--- config.mk ---
export PLATFORM = ihp-sg13g2
export DESIGN_NAME = regfile_port_seq
export DESIGN_NICKNAME = d
export VERILOG_FILES = /design/src/rtl/regfile_port_seq.sv
export SDC_FILE = /design/constraint.sdc
export NUM_CORES = 1
export LEC_CHECK = 0
export ABC_AREA = 1
export BUFFER_PORTS_ARGS = -buffer_cell sg13g2_buf_2
export CORE_UTILIZATION = 57
export DETAILED_ROUTE_END_ITERATION = 8
export PLACE_DENSITY = 0.89
export SLEW_MARGIN = 30
export SYNTH_ARGS = -nofsm -noshare
export SYNTH_HDL_FRONTEND = slang
export SYNTH_SLANG_ARGS = --single-unit
--- constraint.sdc ---
create_clock -name clk -period 2 [get_ports clk]
set_input_delay 0.1 -clock clk [delete_from_list [all_inputs] [get_ports clk]]
set_output_delay 0.1 -clock clk [all_outputs]
set_load 0.005 [all_outputs]
--- src/rtl/regfile_port_seq.sv ---
// Operand sequencer: serialises rs1/rs2 reads and an optional rd write onto a single-port register file.
// Optional feature macro: RF_SEQ_DUP_READ_SKIP_EN (skip the second read when rs1 == rs2).
module regfile_port_seq #(
  parameter int DATA_WIDTH = 8,
  parameter int ADDR_WIDTH = 3
) (
  input  logic                  clk,
  input  logic                  rst_n,
  input  logic                  req_valid,
  output logic                  req_ready,
  input  logic [ADDR_WIDTH-1:0] req_rs1,
  input  logic [ADDR_WIDTH-1:0] req_rs2,
  input  logic [ADDR_WIDTH-1:0] req_rd,
  input  logic                  req_we,
  input  logic [DATA_WIDTH-1:0] req_wdata,
  output logic                  rsp_valid,
  input  logic                  rsp_ready,
  output logic [DATA_WIDTH-1:0] rsp_op1,
  output logic [DATA_WIDTH-1:0] rsp_op2,
  output logic [ADDR_WIDTH-1:0] rf_address,
  output logic [DATA_WIDTH-1:0] rf_i_data,
  output logic                  rf_mode,
  input  logic [DATA_WIDTH-1:0] rf_o_data
);

  typedef enum logic [2:0] {IDLE, A1, A2, A3, WM, RSP} state_t;

  state_t                state;
  logic [ADDR_WIDTH-1:0] rs2_q;
  logic [ADDR_WIDTH-1:0] rd_q;
  logic                  we_q;
  logic [DATA_WIDTH-1:0] wdata_q;
`ifdef RF_SEQ_DUP_READ_SKIP_EN
  logic                  dup_q;
`endif

  always_ff @(posedge clk) begin
    if (!rst_n) begin
      state      <= IDLE;
      req_ready  <= 1'b1;
      rsp_valid  <= 1'b0;
      rsp_op1    <= '0;
      rsp_op2    <= '0;
      rf_address <= '0;
      rf_i_data  <= '0;
      rf_mode    <= 1'b0;
      rs2_q      <= '0;
      rd_q       <= '0;
      we_q       <= 1'b0;
      wdata_q    <= '0;
`ifdef RF_SEQ_DUP_READ_SKIP_EN
      dup_q      <= 1'b0;
`endif
    end else begin
      case (state)
        IDLE: begin
          if (req_valid) begin
            rs2_q      <= req_rs2;
            rd_q       <= req_rd;
            we_q       <= req_we;
            wdata_q    <= req_wdata;
`ifdef RF_SEQ_DUP_READ_SKIP_EN
            dup_q      <= (req_rs1 == req_rs2);
`endif
            rf_address <= req_rs1;
            req_ready  <= 1'b0;
            state      <= A1;
          end
        end
        A1: begin
`ifdef RF_SEQ_DUP_READ_SKIP_EN
          // Duplicate source: the rs1 read already covers rs2, go straight to the capture state.
          if (dup_q) begin
            if (we_q) begin
              rf_address <= rd_q;
              rf_i_data  <= wdata_q;
            end
            state <= A3;
          end else begin
            rf_address <= rs2_q;
            state      <= A2;
          end
`else
          rf_address <= rs2_q;
          state      <= A2;
`endif
        end
        A2: begin
          rsp_op1 <= rf_o_data;
          if (we_q) begin
            rf_address <= rd_q;
            rf_i_data  <= wdata_q;
          end
          state <= A3;
        end
        A3: begin
          rsp_op2 <= rf_o_data;
`ifdef RF_SEQ_DUP_READ_SKIP_EN
          if (dup_q) rsp_op1 <= rf_o_data;
`endif
          if (we_q) begin
            rf_mode <= 1'b1;
            state   <= WM;
          end else begin
            rsp_valid <= 1'b1;
            state     <= RSP;
          end
        end
        WM: begin
          rf_mode   <= 1'b0;
          rsp_valid <= 1'b1;
          state     <= RSP;
        end
        RSP: begin
          if (rsp_ready) begin
            rsp_valid <= 1'b0;
            req_ready <= 1'b1;
            state     <= IDLE;
          end
        end
        default: begin
          state     <= IDLE;
          req_ready <= 1'b1;
          rsp_valid <= 1'b0;
          rf_mode   <= 1'b0;
        end
      endcase
    end
  end

endmodule

==> results of run 1 <==
power groups by stage:
stage | Sequential [mW] | Combinational [mW] | Clock [mW]
4_1_cts | 1.49 | 0.297 | 0.365
5_1_grt | 1.50 | 0.335 | 0.402
3_3_place_gp | 1.50 | 0.283 | 0
6_report | 1.49 | 0.295 | 0.357
3_5_place_dp | 1.51 | 0.293 | 0
2_1_floorplan | 1.50 | 0.180 | 0
path summary, 6_finish.rpt:
check | slack (ps) | from | cells past startpoint | end
worst max-delay path | 820 | state[0]$_SDFFE_PN0P_ | 6 | wdata_q[4]$_SDFFE_PN0P_
worst max register to register | 820 | state[0]$_SDFFE_PN0P_ | 6 | wdata_q[4]$_SDFFE_PN0P_
worst min-delay path | 40 | rf_o_data[0] | 3 | rsp_op2[0]$_SDFFE_PN0P_
worst min register to register | 290 | rf_i_data[0]$_SDFFE_PN0P_ | 2 | rf_i_data[0]$_SDFFE_PN0P_
state kept, by name (all words and copies together) (netlist names), 3 cells and up:
signal / flops
rd_q: 3
rf_address: 3
rf_i_data: 8
rs2_q: 3
rsp_op1: 8
rsp_op2: 8
state: 3
wdata_q: 8
final cells by class:
cell class	count	area, um^2
clock buffers	9	131
fillers	291	1600
inverters	46	252
multi-input cells	146	1260
flip-flops and latches	48	2350
tie cells	48	348
repair buffers	75	651
cell families after synthesis:
logic type / after synthesis / share of synthesized area
AOI/OAI and AO/OA: 88 / 0.201
and+or+nand+nor: 58 / 0.116
buffers and inverters: 58 / 0.0887
DFF: 48 / 0.592
other: 1 / 0.00183
synth_stat cells (all sizes together):
| cell | count | share of area |
|---|---|---|
| a21oi | 46 | 0.11 |
| nand2 | 23 | 0.045 |
| nor2 | 27 | 0.051 |
| buf | 12 | 0.025 |
| nor2b | 2 | 0.0046 |
| nor3 | 1 | 0.0041 |
| dfrbpq | 48 | 0.59 |
| inv | 46 | 0.064 |
| tiehi | 1 | 0.0018 |
| o21ai | 42 | 0.096 |
| nand3 | 5 | 0.011 |
routing by layer:
layer,global-route usage,up-vias,wire length [um]
Metal4,0,2,94
Metal1,-,1038,-
Metal3,0.104,28,2980
Metal2,0.200,767,4120
Metal5,0,-,5
critical path, stage by stage (launching register included):
cell	delay [ps]
dfrbpq_1	250
nor2_2	120
nand3_1	190
buf_1	180
buf_1	160
o21ai_1	120
a21oi_1	50
==> reports/qor.txt, run 1 <==
GRT overflow -> 0
die area -> 0.0140 mm^2
deepest clock path buffer count -> 2
antenna viol nets, final -> 0
vias in the first global route -> 1,869
switch share -> 0.192
maximum VDD drop -> 0.00622 V
DRT Wirelength -> 7.20 mm
Cell variety after synth -> 16
nets@finish -> 404
First-pass DRT Iterations -> 4
status -> completed
Clock Latency Late Sink -> 230 ps
WS Path Type -> reg -> reg
CTS clk-pin slew, worst paths -> 40 ps
most frequent cells in the layout -> 59 x buf_2, 48 x dfrbpq_1, 48 x tiehi
CP Capture Type -> flop
DRC viols -> 0
Sink Count -> 48
# Taps -> 0
Core Footprint -> 0.00659 mm^2
Avg Inst Size Synth -> 15.7 um^2
Synth Register Bits -> 48
gp weighted congestion -> 0.514
Synth warnings -> 1
Layout Utilization -> 0.758
post-CTS setup buffers -> 0
Overall Power -> 2.14 mW
power share of the sequential group -> 0.696
gr usage total -> 0.0730
max-fanout violation count -> 0
# H-tree levels -> 3
pwr dens -> 429 mW/mm^2
fin crit share -> 0.591
post-layout minimum cycle time -> 1180 ps
leakage -> 126 nW
Netlist Area Pre-Place -> 0.00397 mm^2
Setup WS post-layout -> 817 ps
Rows -> 21
slew margin rel. -> 0.904
Worst EP arrival -> 1290 ps
Critical Path RT -> 2110 ps
Clk pwr share -> 0.167
cts hold-fix bufs -> 0
DIE WIDTH -> 118 um
Switch Pwr -> 0.412 mW
crit start category -> flop
Setup violations, final -> 0
most common cell after layout, fill and taps aside -> buf_2
Worst-Margin Slew -> 241 ps
Vias/cell -> 4.93
clk_skew -> 4.38 ps
vias -> 1,835
post-cts sizing count -> 0
initial antenna violation count -> 0
placed instance count -> 363
drt wl/cell -> 19.3 um
initial drt markers -> 68
# diodes -> 0
max cap viols -> 0
largest net degree at the start of global routing -> 9
post-route cell area -> 0.00499 mm^2
unrepaired setup endpoints after global routing -> false
Non-Filler Instances -> 372
final hold vios -> 0
Ports -> 60
Cells after Synth -> 253
area delta synth->final -> 25.8%
Max FO, Critical Path -> 8
Logic pwr share -> 0.138
Root Buffer -> buf_4
f_max -> 0.845 GHz
Initial Util -> 0.602
sequential fraction of the synthesis area -> 0.592
DP HPWL -> 5.86 mm
post-place setup slack -> 832 ps
max-slew violation count -> 0
PortBufs -> 59
global-route wire length before repair -> 11.2 mm
total CTS buffers -> 9
placed inst area -> 0.00486 mm^2
chip height -> 118 um
cell internal pwr -> 1.73 mW
share of layout cells above drive strength 1 -> 0.202
TritonCTS clock tree -> done
WHS -> 45.0 ps
Setup TNS -> 0 ps
worst min-delay path class -> in -> reg
No activity file was read; power rests on OpenSTA's default activity.
==> run 2, diff against run 1 <==
--- a/config.mk
+++ b/config.mk
@@ -5,11 +5,11 @@
 export SDC_FILE = /design/constraint.sdc
 export NUM_CORES = 1
 export LEC_CHECK = 0
-export ABC_AREA = 1
+export ABC_AREA = 0
 export BUFFER_PORTS_ARGS = -buffer_cell sg13g2_buf_2
-export CORE_UTILIZATION = 57
+export CORE_UTILIZATION = 49
 export DETAILED_ROUTE_END_ITERATION = 8
-export PLACE_DENSITY = 0.89
+export PLACE_DENSITY = 0.8
 export SLEW_MARGIN = 30
 export SYNTH_ARGS = -nofsm -noshare
 export SYNTH_HDL_FRONTEND = slang
==> constraint.sdc (replaced) <==
create_clock -name clk -period 1 [get_ports clk]
set_input_delay 0.05 -clock clk [delete_from_list [all_inputs] [get_ports clk]]
set_output_delay 0.05 -clock clk [all_outputs]
set_load 0.005 [all_outputs]
==> run 2 against run 1 <==
  * Via count increased by 5.4%
  * Critical path type unchanged
  * Critical endpoint is now rf_address[1]$_SDFFE_PN0P_
  * Largest power group unchanged
  * Sequential power increased by 89%
  * Power increased by 93%
==> reports/qor.txt, run 2 <==
status -> completed (unchanged)
top cells by count, synth -> 48 x dfrbpq_1, 28 x a21oi_1, 25 x nand2_1 (was 48 x dfrbpq_1, 46 x a21oi_1, 45 x inv_1)
Levels on crit path -> 4 (was 6)
maximum VDD drop -> 0.0110 V (was 0.00622 V)
nets@finish -> 402 (was 404)
CP Capture Type -> flop (unchanged)
Core Footprint -> 0.00836 mm^2 (was 0.00659 mm^2)
max-fanout violation count -> 0 (unchanged)
gp weighted congestion -> 0.483 (was 0.514)
most frequent cells in the layout -> 66 x buf_2, 48 x tiehi, 47 x dfrbpq_1 (was 59 x buf_2, 48 x dfrbpq_1, 48 x tiehi)
Critical Path RT -> 1100 ps (was 2110 ps)
Max FO, Critical Path -> 5 (was 8)
Ports -> 60 (unchanged)
vias -> 1,935 (was 1,835)
sequential fraction of the synthesis area -> 0.557 (was 0.592)
WS Path Type -> reg -> reg (unchanged)
area leader, netlist -> dfrbpq_1 (unchanged)
share of layout cells above drive strength 1 -> 0.232 (was 0.202)
max-slew violation count -> 0 (unchanged)
top-count cell post-synth -> dfrbpq_1 (unchanged)
max cap viols -> 0 (unchanged)
GRT overflow -> 0 (unchanged)
WHS -> 10.5 ps (was 45.0 ps)
chip height -> 128 um (was 118 um)
First-pass DRT Iterations -> 4 (unchanged)
drt wl/cell -> 21.3 um (was 19.3 um)
reg-to-reg endpoint -> rf_address[1]$_SDFFE_PN0P_ (was wdata_q[4]$_SDFFE_PN0P_)
pwr dens -> 763 mW/mm^2 (was 429 mW/mm^2)
Cell variety after synth -> 27 (was 16)
Most used DFF post-synth -> dfrbpq_1 (unchanged)
Setup TNS -> 0 ps (unchanged)
Rows -> 24 (was 21)
CP Cell Sequence -> nor2b_2 -> a22oi_1 -> buf_1 -> a221oi_1 (was nor2_2 -> nand3_1 -> buf_1 -> buf_1 -> o21ai_1 -> a21oi_1)
Avg Inst Size Synth -> 18.1 um^2 (was 15.7 um^2)
family with the most delay on the worst path -> compound AO/OA/AOI/OAI gates (was buffers and inverters)
Initial Util -> 0.505 (was 0.602)
FF-to-FF path depth -> 4 (was 6)
worst r2r src -> state[1]$_SDFFE_PN0P_ (was state[0]$_SDFFE_PN0P_)
slew margin rel. -> 0.908 (was 0.904)
largest net degree at the start of global routing -> 9 (unchanged)
Synth Register Bits -> 48 (unchanged)
vias in the first global route -> 1,985 (was 1,869)
CP Buf/Inv Count -> 1 (was 2)
DRC viols -> 0 (unchanged)
Netlist Area Pre-Place -> 0.00422 mm^2 (was 0.00397 mm^2)
PortBufs -> 59 (unchanged)
Clock Latency Late Sink -> 230 ps (about the same)
Sink Count -> 48 (unchanged)
fin crit share -> 0.943 (was 0.591)
most common cell after layout, fill and taps aside -> buf_2 (unchanged)
share of the synthesized area in the top cell type -> 0.557 (was 0.592)
crit path capture -> rf_address[1]$_SDFFE_PN0P_ (was wdata_q[4]$_SDFFE_PN0P_)
initial drt markers -> 106 (was 68)
CTS clk-pin slew, worst paths -> 50 ps (was 40 ps)
DRT Wirelength -> 7.90 mm (was 7.20 mm)
DP HPWL -> 6.25 mm (was 5.86 mm)
deepest clock path buffer count -> 2 (unchanged)
Vias/cell -> 5.23 (was 4.93)
FF-to-FF setup slack -> 60 ps (was 820 ps)
clk_skew -> 5.48 ps (was 4.38 ps)
global-route wire length before repair -> 12.1 mm (was 11.2 mm)
initial antenna violation count -> 0 (unchanged)
hold path startpoint -> rst_n (was rf_o_data[0])
# Taps -> 0 (unchanged)
final hold vios -> 0 (unchanged)
Root Buffer -> buf_4 (unchanged)
Worst-Margin Slew -> 230 ps (was 241 ps)
die area -> 0.0163 mm^2 (was 0.0140 mm^2)
Synth area leaders -> dfrbpq_1 56%, mux2_1 6.5%, a21oi_1 6.0% (was dfrbpq_1 59%, a21oi_1 11%, o21ai_1 9.6%)
f_max -> 1.06 GHz (was 0.845 GHz)
worst min-delay path class -> in -> reg (unchanged)
DIE WIDTH -> 128 um (was 118 um)
post-layout minimum cycle time -> 943 ps (was 1180 ps)
Setup violations, final -> 0 (unchanged)
area delta synth->final -> 28.7% (was 25.8%)
total CTS buffers -> 9 (unchanged)
# diodes -> 0 (unchanged)
crit start category -> flop (unchanged)
antenna viol nets, final -> 0 (unchanged)
Worst EP arrival -> 1040 ps (was 1290 ps)
TritonCTS clock tree -> done (unchanged)
CP startpoint -> state[1]$_SDFFE_PN0P_ (was state[0]$_SDFFE_PN0P_)
Cells after Synth -> 233 (was 253)
Slowest cell on crit path -> dfrbpq_1 (unchanged)
gr usage total -> 0.0685 (was 0.0730)
# H-tree levels -> 3 (unchanged)
max incr delay on CP -> 220 ps (was 250 ps)
leakage -> 209 nW (was 126 nW)
Synth warnings -> 1 (unchanged)
## run 2: cells by family (layout without fill, tap and decap cells)
kind of cell / after synthesis / count (layout) / share of synthesized area
and+or+nand+nor: 88 / 88 / 0.182
AOI/OAI and AO/OA: 55 / 55 / 0.132
DFF: 48 / 48 / 0.557
buffers and inverters: 26 / 116 / 0.0628
muxes: 15 / 15 / 0.0645
other: 1 / 48 / 0.00172
## run 2: worst min-delay path by stage
stage	endpoint	slack (ps)	cells past startpoint
6_report	we_q$_SDFFE_PN0P_	10	2
5_1_grt	we_q$_SDFFE_PN0P_	2	2
4_1_cts	rsp_op1[0]$_SDFFE_PN0P_	0.2	3
3_5_place_dp	rsp_op2[3]$_SDFFE_PN0P_	240	3
3_3_place_gp	rsp_op1[7]$_SDFFE_PN0P_	240	3
2_1_floorplan	rsp_op1[0]$_SDFFE_PN0P_	160	2
## run 2: routing by layer
metal   vias to the layer above  track usage  routed length, um
Metal3                       48       0.0993               3200
Metal5                        -            0                  0
Metal4                        0            0                216
Metal1                     1059            -                  -
Metal2                      828        0.185               4480
## run 2: layout make-up
| class | instances | area [um^2] |
|---|---|---|
| clock buffers | 9 | 131 |
| tie cells | 48 | 348 |
| flip-flops and latches | 48 | 2350 |
| inverters | 8 | 43.5 |
| repair buffers | 99 | 958 |
| multi-input cells | 158 | 1600 |
| fillers | 435 | 2930 |
## run 2: repair_timing
action,4_1_cts,5_1_grt
gates resized for setup,2,7
setup buffers,0,3
endpoints found under the hold margin,9,4
cloned,0,0
pin swaps,0,2
hold buffers,5,3
endpoints found under the setup margin,3,33
## run 2: power breakdown
part | switching, mW | internal [mW]
combinational | 0.282 | 0.314
clock | 0.400 | 0.331
sequential | 0.0534 | 2.76
## run 2: metrics by stage
stage / util / total power, mW / worst slack [ps] / cells / area, um^2
global placement: 0.613 / 3.39 / 13.1 / 350 / 5130
CTS: 0.639 / 4.14 / 19.4 / 364 / 5340
floorplan: - / 3.24 / 71.9 / 280 / 4560
finish: 0.650 / 4.14 / 57.3 / 370 / 5430
detailed placement: 0.613 / 3.40 / -3.71 / 350 / 5130
global route: 0.650 / 4.31 / -1.48 / 370 / 5430
